File: src/rtl/usr_pkg.sv
// Shared op codes and FSM state encodings for the universal shift engine.
package usr_pkg;

   localparam logic [2:0] OP_HOLD = 3'b000;
   localparam logic [2:0] OP_SRL  = 3'b001;
   localparam logic [2:0] OP_SL   = 3'b010;
   localparam logic [2:0] OP_ROR  = 3'b011;
   localparam logic [2:0] OP_ROL  = 3'b100;
   localparam logic [2:0] OP_ASR  = 3'b101;
   localparam logic [2:0] OP_LOAD = 3'b110;
   localparam logic [2:0] OP_RSVD = 3'b111;

   typedef enum logic [1:0] {
      S_IDLE = 2'd0,
      S_RUN  = 2'd1,
      S_DONE = 2'd2
   } state_t;

endpackage

File: src/rtl/usr_step.sv
// Single-step next-value function of the shift register; purely combinational.
module usr_step
   import usr_pkg::*;
#(
   parameter int WIDTH = 8
) (
   input  logic [2:0]       op,
   input  logic [WIDTH-1:0] q,
   input  logic [WIDTH-1:0] d,
   input  logic             sin_l,
   input  logic             sin_r,
   output logic [WIDTH-1:0] q_next
);

   always_comb begin
      q_next = q;
      case (op)
         OP_SRL:  q_next = {sin_l, q[WIDTH-1:1]};
         OP_SL:   q_next = {q[WIDTH-2:0], sin_r};
         OP_ROR:  q_next = {q[0], q[WIDTH-1:1]};
         OP_ROL:  q_next = {q[WIDTH-2:0], q[WIDTH-1]};
         OP_ASR:  q_next = {q[WIDTH-1], q[WIDTH-1:1]};
         OP_LOAD: q_next = d;
         default: q_next = q;
      endcase
   end

endmodule

File: src/rtl/usr_shift_engine.sv
// WIDTH-bit universal shift register with a burst sequencer (busy/done handshake).
// Define USR_PARITY_EN to drive q_par with the even parity of q; otherwise q_par is 0.
//
// state  | meaning
// S_IDLE | direct mode: ctrl applied every edge; start latches a burst
// S_RUN  | latched op applied once per edge until the step count expires
// S_DONE | one-cycle completion pulse, q holds
module usr_shift_engine
   import usr_pkg::*;
#(
   parameter int WIDTH = 8,
   parameter int AMT_W = 8
) (
   input  logic             clk,
   input  logic             reset,
   input  logic [2:0]       ctrl,
   input  logic [WIDTH-1:0] d,
   input  logic             sin_l,
   input  logic             sin_r,
   input  logic             start,
   input  logic [AMT_W-1:0] amount,
   output logic [WIDTH-1:0] q,
   output logic             sout_l,
   output logic             sout_r,
   output logic             busy,
   output logic             done,
   output logic             q_par
);

   state_t           state, state_nxt;
   logic [2:0]       op_q;
   logic [AMT_W-1:0] cnt;
   logic [2:0]       step_op;
   logic             q_en;
   logic [WIDTH-1:0] q_step;

   usr_step #(.WIDTH(WIDTH)) u_step (
      .op     (step_op),
      .q      (q),
      .d      (d),
      .sin_l  (sin_l),
      .sin_r  (sin_r),
      .q_next (q_step)
   );

   always_ff @(posedge clk or posedge reset) begin
      if (reset) state <= S_IDLE;
      else       state <= state_nxt;
   end

   always_comb begin
      state_nxt = state;
      step_op   = ctrl;
      q_en      = 1'b0;
      case (state)
         S_IDLE: begin
            if (start) begin
               if (amount == '0 || ctrl == OP_HOLD || ctrl == OP_RSVD)
                  state_nxt = S_DONE;
               else
                  state_nxt = S_RUN;
            end else begin
               q_en = 1'b1;
            end
         end
         S_RUN: begin
            step_op = op_q;
            q_en    = 1'b1;
            if (cnt == AMT_W'(1)) state_nxt = S_DONE;
         end
         S_DONE:  state_nxt = S_IDLE;
         default: state_nxt = S_IDLE;
      endcase
   end

   // LOAD bursts collapse to a single step regardless of the requested count.
   always_ff @(posedge clk or posedge reset) begin
      if (reset) begin
         q    <= '0;
         op_q <= OP_HOLD;
         cnt  <= '0;
      end else begin
         if (q_en) q <= q_step;
         if (state == S_IDLE && start) begin
            op_q <= ctrl;
            cnt  <= (ctrl == OP_LOAD && amount != '0) ? AMT_W'(1) : amount;
         end else if (state == S_RUN) begin
            cnt <= cnt - AMT_W'(1);
         end
      end
   end

   assign busy   = (state == S_RUN);
   assign done   = (state == S_DONE);
   assign sout_l = q[WIDTH-1];
   assign sout_r = q[0];

`ifdef USR_PARITY_EN
   assign q_par = ^q;
`else
   assign q_par = 1'b0;
`endif

endmodule

File: config.mk
export PLATFORM = asap7
export DESIGN_NAME = usr_shift_engine
export DESIGN_NICKNAME = d
export VERILOG_FILES = /design/src/rtl/usr_pkg.sv /design/src/rtl/usr_step.sv /design/src/rtl/usr_shift_engine.sv
export SDC_FILE = /design/constraint.sdc
export NUM_CORES = 1
export LEC_CHECK = 0
export BUFFER_PORTS_ARGS = -buffer_cell BUFx2_ASAP7_75t_R
export CORE_ASPECT_RATIO = 1.75
export CORE_MARGIN = 2
export CORE_UTILIZATION = 46
export CORNER = BC
export CTS_CLUSTER_DIAMETER = 5
export DETAILED_ROUTE_END_ITERATION = 10
export PLACE_DENSITY_LB_ADDON = 0.25
export SETUP_SLACK_MARGIN = 40.0
export SYNTH_ARGS = -nofsm -noshare
export SYNTH_HDL_FRONTEND = slang
export SYNTH_SLANG_ARGS = --single-unit
File: constraint.sdc
# times in ps, capacitances in fF
create_clock -name clk -period 230 [get_ports clk]
set_input_delay 11.5 -clock clk [delete_from_list [all_inputs] [get_ports clk]]
set_output_delay 11.5 -clock clk [all_outputs]
set_load 0.5 [all_outputs]
== After elaboration in Yosys (flattened, before gate mapping) ==
Cells that the tools add are included.

* Bitwise logic cells: 1
* $add $sub $neg: 1
* Equality and inequality tests: 13
* Mux-type cells: 11
* Reduce and logical (&&, ||, !) cells: 14

{| class="wikitable"
|+ Operators by type and width
! cell !! number
|-
| one-hot mux 8 bit (6 select lines) || 1
|-
| 2-to-1 mux 8 bit || 3
|-
| == test 3 bit (second input constant) || 5
|-
| == test 8 x 1 -> 1 bit (second input constant) || 1
|-
| zero test 8 bit || 1
|-
| nonzero test 8 bit || 1
|-
| subtractor 8 x 1 -> 8 bit (second input constant) || 1
|-
| == test 3 x 2 -> 1 bit (second input constant) || 2
|-
| 2-to-1 mux 2 bit || 3
|-
| nonzero test 6 bit || 1
|-
| nonzero test 5 bit || 1
|-
| one-hot mux 2 bit (2 select lines) || 1
|-
| AND reduction 2 bit || 2
|-
| == test 3 x 1 -> 1 bit (second input constant) || 1
|-
| zero test 3 bit || 1
|-
| 2-to-1 mux 3 bit || 1
|-
| AND reduction 3 bit || 1
|-
| == test 2 x 1 -> 1 bit (second input constant) || 1
|-
| == test 2 bit (second input constant) || 1
|-
| logical AND 1 bit || 2
|-
| zero test 2 bit || 1
|-
| logical OR 1 bit || 2
|-
| inequality test 2 x 1 -> 1 bit (second input constant) || 1
|-
| inequality test 2 bit (second input constant) || 1
|-
| 4 further kinds || 4
|}

* Flip-flop bits (word level): 21
* Input port bits: 24

== Logic depth before layout (Yosys ltp) ==
Gate-level depths: netlist (run 1).

* Word-level depth: 6
* Depth in mapped cells: 8

== By module ==
Synthesis (run 1) repeated with hierarchy kept, for this count alone.

* Cell total of the unflattened synthesis: 187
* Area, all modules: 24.567 um2

{| class="wikitable"
|+ Modules (own cells, without submodules)
! module !! cells each !! times used !! area each (um2) !! seq. area each (um2)
|-
| usr_shift_engine || 125 || 1 || 17.627 || 7.961
|-
| usr_step || 62 || 1 || 6.940 || 0.000
|}

== Worst setup path before layout (run 1) ==
No wires, ideal clock.

* Kind: register -> register
* Start point: reg state[0]
* End point: reg q[1]
* Cell stages (with the launch flop): 9
* Period minus slack after synthesis: 206.9 ps
* Arrival: 201.7 ps
* Setup time: 5.2 ps
* Path slack: 23.1 ps
* Cells stage by stage: DFFASRHQNx1 -> INVx6 -> NAND2x2 -> INVx6 -> OAI21x1 -> AO211x2 -> BUFx6f -> AOI221x1 -> AO21x2

* Cells in the longest elaborated chain, start to end: 5

{| class="wikitable"
|+ Ends and longest elaborated chain
! item !! RTL line !! text
|-
| start: declaration || usr_shift_engine.sv:30 || <nowiki>state_t state, state_nxt;</nowiki>
|-
| start signal: assignment || usr_shift_engine.sv:48 || <nowiki>else state <= state_nxt;</nowiki>
|-
| == test 2 x 1 -> 1 bit (*) || -- ||
|-
| via busy || usr_shift_engine.sv:25 || <nowiki>output logic busy,</nowiki>
|-
| 2-to-1 mux 3 bit || usr_shift_engine.sv:55 || <nowiki>case (state)</nowiki>
|-
| == test 3 x 1 -> 1 bit, or another cell as far along || usr_step.sv:17 || <nowiki>case (op)</nowiki>
|-
| nonzero test 6 bit (no line) || -- ||
|-
| AND reduction 2 bit (no line) || -- ||
|-
| end signal: assignment || usr_shift_engine.sv:83 || <nowiki>if (q_en) q <= q_step;</nowiki>
|-
| end: declaration || usr_shift_engine.sv:22 || <nowiki>output logic [WIDTH-1:0] q,</nowiki>
|}

Mark *: on every way through the listed nets, which the timed path passes. The rest lies on a longest branch.
A chain may end at the register's enable or synchronous reset.

== Worst setup path after layout (run 1) ==
* Start point: reg state[1]
* End point: reg q[5]

* Cells in the longest elaborated chain, start to end: 5

{| class="wikitable"
|+ Ends and longest elaborated chain
! item !! RTL line
|-
| == test 2 x 1 -> 1 bit || usr_shift_engine.sv:55
|-
| 2-to-1 mux 3 bit || usr_shift_engine.sv:55
|-
| == test 3 x 1 -> 1 bit, or another cell as far along || usr_step.sv:17
|-
| nonzero test 6 bit (no line) || --
|-
| AND reduction 2 bit (no line) || --
|}

Parallel ways exist; a longest one is shown, timed or not.

==> results of run 1 <==
-- power by group through the flow --
stage | Sequential [mW] | Clock, mW | Combinational (mW)
after floorplan | 0.304 | 0 | 0.476
after global placement | 0.322 | 0 | 0.551
after detailed placement | 0.322 | 0 | 0.554
after CTS | 0.303 | 0.0668 | 0.629
after global routing | 0.309 | 0.0704 | 0.693
final | 0.304 | 0.0656 | 0.663
-- layer usage --
metal,up-vias,global-route usage (%)
M1,741,-
M2,1032,9.53
M3,100,13.1
M4,16,1.98
M5,0,1.73
M6,0,0
M7,-,0
-- cell usage after synthesis --
| library cell | count | area (µm²) |
|---|---|---|
| INVx1 | 29 | 1.27 |
| DFFASRHQNx1 | 21 | 7.96 |
| AO21x1 | 10 | 0.875 |
| AO22x1 | 10 | 1.31 |
| AND3x1 | 7 | 0.612 |
| AO21x2 | 7 | 0.714 |
| NAND2x1 | 7 | 0.612 |
| OA21x2 | 7 | 0.714 |
| AOI221x1 | 6 | 1.22 |
| OR2x2 | 6 | 0.525 |
| AND2x2 | 5 | 0.437 |
| BUFx2 | 4 | 0.292 |
| OA211x2 | 4 | 0.467 |
| OR3x1 | 4 | 0.350 |
| AND4x1 | 3 | 0.306 |
| AO32x1 | 3 | 0.350 |
| AOI21x1 | 3 | 0.350 |
| NAND2x2 | 3 | 0.437 |
| NOR2x1 | 3 | 0.262 |
| OAI21x1 | 3 | 0.350 |
| OR3x4 | 3 | 0.394 |
| OR4x1 | 3 | 0.306 |
| XNOR2x2 | 3 | 0.481 |
| BUFx6f | 2 | 0.292 |
| INVx6 | 2 | 0.233 |
| OR3x2 | 2 | 0.204 |
| XOR2x2 | 2 | 0.321 |
| AND5x1 | 1 | 0.117 |
| AO211x2 | 1 | 0.233 |
| AO221x1 | 1 | 0.146 |
| AO222x2 | 1 | 0.175 |
| AOI22x1 | 1 | 0.146 |
| INVx5 | 1 | 0.102 |
| OR5x1 | 1 | 0.117 |
| TIEHIx1 | 1 | 0.0437 |
| TIELOx1 | 1 | 0.0437 |
-- worst max-delay path by stage --
stage / slack, ps / from / cells past startpoint / endpoint
finish: 37 / state[1] / 7 / q[5]
CTS: 38 / state[1] / 7 / q[5]
detailed placement: 18 / state[0] / 6 / q[1]
floorplan: 24 / state[0] / 8 / q[1]
global route: 32 / state[1] / 7 / q[5]
global placement: 22 / state[0] / 6 / q[2]
-- stage by stage --
stage	util [%]	cells	setup WS, ps	total power, mW
floorplan	-	191	24.3	0.780
global placement	59.6	289	22.3	0.873
detailed placement	59.6	289	18.3	0.876
CTS	63.7	308	38.3	0.999
global route	65.6	316	32.2	1.07
finish	65.6	316	36.8	1.03
-- cells in the final DEF (no fill, tap or decap), types with 3 or more instances in the layout --
cell type / Yosys / final
OAI21x1: 3 / 3
NOR2x1: 3 / 3
NAND2x2: 3 / 3
OA211x2: 4 / 4
OR4x1: 3 / 3
XNOR2x2: 3 / 3
AO22x1: 10 / 10
AOI21x1: 3 / 3
BUFx6f: 2 / 3
OR2x2: 6 / 6
AO21x2: 7 / 8
BUFx3: 0 / 15
AND2x2: 5 / 3
AO21x1: 10 / 9
DFFASRHQNx1: 21 / 21
AND3x1: 7 / 6
INVx1: 29 / 29
OA21x2: 7 / 7
BUFx2: 4 / 45
TIEHIx1: 1 / 21
OR3x4: 3 / 3
OR3x1: 4 / 4
AO32x1: 3 / 3
NAND2x1: 7 / 7
AOI221x1: 6 / 6
-- registers in the layout, summed over array words and instances, names as in the netlist --
name and flops:
cnt 8, q 8, op_q 3, state 2
-- worst max-delay path, cell delays in order, from the launching register on --
cell	delay (ps)
DFFASRHQNx1	50
BUFx3	19
INVx5	5
OR4x1	30
AOI22x1	19
AO211x2	31
AOI221x1	13
AO21x2	21
-- kinds of logic (layout without fill, tap and decap cells) --
logic type      count (synthesis)  after routing  share of synthesized area [%]
compound gates                 57             58                           31.0
simple gates                   48             48                           20.6
buf+inv                        38             96                           9.60
flops                          21             21                           35.0
xor+xnor                        5              5                           3.52
other cells                     2             22                          0.384
-- timing repair --
| item | in CTS | in global routing |
|---|---|---|
| gates cloned | 1 | 1 |
| hold buffers | 5 | 1 |
| pin swaps | 8 | 5 |
| endpoints found under the hold margin | 4 | 1 |
| gates resized for setup | 4 | 2 |
| setup buffers | 9 | 6 |
| setup endpoints to repair | 13 | 10 |
-- final cells by class --
class                   count  area (µm²)
inverters                  32        1.60
repair inverters            1      0.0875
tie cells                  22       0.962
fillers                   260        16.1
multi-input cells         111        13.0
well taps                  66        1.92
repair buffers             59        4.74
flip-flops and latches     21        7.96
clock buffers               4       0.292
==> impl_metrics.env, run 1 <==
export IMPL_final_nets=275
export IMPL_numCtsBuffers=3
export IMPL_grt_max_degree=22
export IMPL_clockRootBuffer="BUFx2"
export IMPL_synth_warnings=1
export IMPL_drc=0
export IMPL_wl_m2_um=180
export IMPL_first_iter_violations=45
export IMPL_power_share_clock_pct=6.4
export IMPL_p_comb_share_pct=64.2
export IMPL_maxSlewViolCount=0
export IMPL_drive_gt1_share_pct=46.0
export IMPL_max_freq_mhz=5180
export IMPL_cts_max_level=1
export IMPL_p_leak_nw=15.5
export IMPL_cp_start_kind="flip-flop"
export IMPL_place_area_um2=27.8
export IMPL_worstPathMaxFanout=7
export IMPL_r2r_slack_ps=37
export IMPL_core_area_um2=46.7
export IMPL_ioPinCount=37
export IMPL_hpwl_um=448
export IMPL_overflow=0
export IMPL_crit_arrival_ps=225
export IMPL_synth_area_um2=22.8
export IMPL_netSwitchingFraction_pct=40.5
export IMPL_p_int_mw=0.614
export IMPL_ys_seq_area_share_pct=35.0
export IMPL_min_path_type="in -> reg"
export IMPL_antenna_cells=0
export IMPL_cts_tree="done"
export IMPL_core_rowCount=33
export IMPL_timing_setup_tns_ps=0
export IMPL_maxSlewHeadroom_pct=58.9
export IMPL_reg2regPathDepth=7
export IMPL_area_growth_pct=34.4
export IMPL_route_top_layer_used="M5"
export IMPL_drt_first_pass_iters=3
export IMPL_ir_worst_vdd_v=0.0125
export IMPL_hp_start="amount[6]"
export IMPL_finalHoldViolations=0
export IMPL_whs_ps=1.92
export IMPL_cts_path_max_buffers=2
export IMPL_fin_worst_skew_ps=3.76
export IMPL_power_switching_mw=0.418
export IMPL_rsz0062_at_grt="true"
export IMPL_cp_end_kind="flip-flop"
export IMPL_crit_type="reg -> reg"
export IMPL_grt_pass1_vias=1909
export IMPL_die_w_um=9.32
export IMPL_route_detailed_wl_per_inst_um=1.78
export IMPL_syn_instance_count=171
export IMPL_routed_wl_m4_um=49
export IMPL_io_buffers=35
export IMPL_period_share_pct=84.0
export IMPL_clock_sinks=21
export IMPL_vias_per_cell=5.98
export IMPL_die_height_um=13.3
export IMPL_gp_congestion=0.562
export IMPL_syn_avg_cell_area_um2=0.133
export IMPL_routed_wl_um=563
export IMPL_reg2reg_to="q[5]"
export IMPL_p_per_area_mw_per_mm2=33700
export IMPL_synth_seq_cells=21
export IMPL_design_area_um2=30.6
export IMPL_outcome="complete, no violations"
export IMPL_period_minus_slack_ps=193
export IMPL_fp_dieArea_um2=124
export IMPL_grt_pass1_wl_um=910
export IMPL_path_clk_slew_ps=27
export IMPL_yosys_cell_types_count=36
export IMPL_sequentialPowerShare_pct=29.4
export IMPL_ant_nets=0
export IMPL_holdPathStages=3
export IMPL_worst_pin_slew_ps=132
export IMPL_worstSkewPairLatency_ps=35
export IMPL_vias=1889
export IMPL_hold_end="cnt[6]"
export IMPL_maxCapViolations=0
export IMPL_worst_ep_required_time_ps=262
export IMPL_grt_total_usage_pct=5.50
export IMPL_wl_m3_um=315
export IMPL_rr_startpoint="state[1]"
export IMPL_setup_viol=0
export IMPL_start_util_pct=48.8
No activity file was read; power rests on OpenSTA's default activity.
==> run 2: changes to the inputs <==
--- a/config.mk
+++ b/config.mk
@@ -5,6 +5,7 @@
 export SDC_FILE = /design/constraint.sdc
 export NUM_CORES = 1
 export LEC_CHECK = 0
+export ABC_AREA = 1
 export BUFFER_PORTS_ARGS = -buffer_cell BUFx2_ASAP7_75t_R
 export CORE_ASPECT_RATIO = 1.75
 export CORE_MARGIN = 2
==> constraint.sdc (replaced) <==
# times in ps, capacitances in fF
create_clock -name clk -period 180 [get_ports clk]
set_input_delay 9 -clock clk [delete_from_list [all_inputs] [get_ports clk]]
set_output_delay 9 -clock clk [all_outputs]
set_load 0.5 [all_outputs]
==> run 2 against run 1 <==
Effect of this change: the flow now finishes with violations (setup timing); synthesized cell count rose by 14%; first-iteration DRC count fell by 24%; register-to-register slack worse by 64 ps; utilization up 6.4 points; critical path depth is 4 higher; highest routed layer unchanged; largest cell class unchanged; wire length rose by 5.7%; total power increased by 72%; largest power group unchanged; hold slack got worse by 0.67 ps; combinational power up 98%; non-clock buffer count rose by 42; setup slack got worse by 64 ps.
==> impl_metrics.env, run 2 <==
export IMPL_ir_worst_vdd_v=0.0213
export IMPL_period_share_pct=115
export IMPL_vias=2104
export IMPL_worst_pin_slew_ps=135
export IMPL_drive_gt1_share_pct=50.3
export IMPL_ys_seq_area_share_pct=31.5
export IMPL_period_minus_slack_ps=208
export IMPL_p_leak_nw=21.3
export IMPL_worstSkewPairLatency_ps=35
export IMPL_min_path_type="in -> async"
export IMPL_rsz0062_at_grt="true"
export IMPL_r2r_slack_ps=-28
export IMPL_violations="setup timing"
export IMPL_maxSlewViolCount=0
export IMPL_fp_dieArea_um2=133
export IMPL_clockRootBuffer="BUFx2"
export IMPL_yosysMostFrequentCell="INVx1"
export IMPL_netlist_area_leader_share_pct=31.5
export IMPL_synth_top_area_cell="DFFASRHQNx1"
export IMPL_gp_congestion=0.552
export IMPL_path_clk_slew_ps=28
export IMPL_synth_area_leaders="DFFASRHQNx1, OAI21x1, NAND2x1"
export IMPL_core_rowCount=35
export IMPL_yosys_cell_types_count=34
export IMPL_crit_arrival_ps=230
export IMPL_synth_warnings=1
export IMPL_cts_tree="done"
export IMPL_overflow=0
export IMPL_die_height_um=13.8
export IMPL_ant_nets=0
export IMPL_finalHoldViolations=0
export IMPL_grt_max_degree=22
export IMPL_synth_flop_cell="DFFASRHQNx1"
export IMPL_ioPinCount=37
export IMPL_cp_start_kind="flip-flop"
export IMPL_vias_per_cell=5.51
export IMPL_largestRegisters="cnt (8), q (8), op_q (3)"
export IMPL_p_per_area_mw_per_mm2=47300
export IMPL_start_util_pct=48.6
export IMPL_area_growth_pct=48.1
export IMPL_syn_avg_cell_area_um2=0.130
export IMPL_cts_max_level=1
export IMPL_worstPathMaxFanout=8
export IMPL_setup_viol=16
export IMPL_cp_end_kind="flip-flop"
export IMPL_syn_instance_count=195
export IMPL_die_w_um=9.61
export IMPL_route_detailed_wl_per_inst_um=1.56
export IMPL_synth_seq_cells=21
export IMPL_maxCapViolations=0
export IMPL_maxSlewHeadroom_pct=57.9
export IMPL_routed_wl_um=595
export IMPL_yosys_top_cells_count="INVx1, DFFASRHQNx1, NAND2x1, OAI21x1"
export IMPL_drt_first_pass_iters=4
export IMPL_hpwl_um=477
export IMPL_final_nets=337
export IMPL_outcome="finished, violations left"
export IMPL_max_freq_mhz=4820
export IMPL_numCtsBuffers=3
export IMPL_core_area_um2=52.1
export IMPL_first_iter_violations=34
export IMPL_final_common_cell="BUFx2"
export IMPL_antenna_cells=0
export IMPL_timing_setup_tns_ps=-281
export IMPL_fin_worst_skew_ps=2.84
export IMPL_crit_type="reg -> reg"
export IMPL_io_buffers=35
export IMPL_grt_total_usage_pct=5.57
export IMPL_cts_path_max_buffers=2
export IMPL_worst_ep_required_time_ps=203
export IMPL_clock_sinks=21
export IMPL_mostFrequentLayoutCells="BUFx2, BUFx3, INVx1"
export IMPL_grt_pass1_wl_um=963
export IMPL_ys_async_sr_fraction_pct=100
export IMPL_whs_ps=1.26
export IMPL_setup_slack_ps=-27.5
export IMPL_drc=0
export IMPL_synth_area_um2=25.3
export IMPL_grt_pass1_vias=2079
-- run 2: cell types whose count changed after synthesis, moves of 7 or more --
cell and delta:
OAI21x1 +13, NAND2x1 +12, NOR2x1 +10, AO22x1 -9, AND2x2 +8, AO21x2 -7
-- run 2: where the power goes --
group / total, mW / internal [mW] / switching (mW)
clock: 0.117 / 0.0604 / 0.0570
combinational: 1.31 / 0.643 / 0.669
sequential: 0.344 / 0.286 / 0.0578
total: 1.77 / 0.990 / 0.784
-- run 2: repair_timing --
| item | 4_1_cts | 5_1_grt |
|---|---|---|
| endpoints found under the hold margin | 16 | 0 |
| hold buffers | 20 | 0 |
| setup buffers | 7 | 3 |
| gates cloned | 1 | 0 |
| pin swaps | 14 | 4 |
| setup endpoints to repair | 23 | 23 |
| resized for setup | 21 | 10 |
-- run 2: critical path: stages (launching register included) --
cell	delay, ps
DFFASRHQNx1	50
BUFx6f	21
INVx8	8
NAND2x2	8
OAI21x1	18
NOR2x2	14
NAND2x2	14
NAND2x2	8
OAI21x1	15
BUFx6f	20
NAND2x1	9
OAI21x1	6
-- run 2: area by class of cell --
| class | count | area (µm²) |
|---|---|---|
| fill | 261 | 14.6 |
| tie | 22 | 0.962 |
| sequential | 21 | 7.96 |
| clock buffer | 4 | 0.452 |
| timing repair buffer | 101 | 8.78 |
| tap | 70 | 2.04 |
| inverter | 31 | 1.72 |
| multi-input combinational | 133 | 15.6 |
-- run 2: kinds of logic after synthesis --
family / Yosys count / share of synthesized area [%]
other cells: 2 / 0.346
flops: 21 / 31.5
xor+xnor: 2 / 1.27
compound gates: 53 / 24.8
simple gates: 78 / 31.8
buf+inv: 39 / 10.3
-- run 2: metal layers --
metal	track usage, %	wire (µm)
M2	10.2	198
M3	13.3	347
M4	1.53	35
M5	1.46	14
M6	0	0
M7	0	0
-- run 2: per-stage QoR --
stage	cell area, µm²	utilization [%]	cells	power [mW]	setup slack, ps
CTS	36.9	70.9	379	1.73	-25.5
floorplan	26.6	-	215	1.19	-38.1
detailed placement	33.5	64.3	347	1.49	-24.3
finish	37.5	72.0	382	1.77	-27.5
global route	37.5	72.0	382	1.84	-35.0
global placement	33.5	64.3	347	1.48	-22.7
-- run 2: final timing paths --
| path | start | endpoint | cells past startpoint |
|---|---|---|---|
| max in group asynchronous | reset | q[7] | 2 |
| worst min register to register | cnt[5] | cnt[5] | 1 |
| worst max register to register | state[0] | q[4] | 11 |
| worst max-delay path | state[0] | q[4] | 11 |
| min in group clk | ctrl[1] | op_q[1] | 3 |
| worst min-delay path | reset | cnt[6] | 2 |
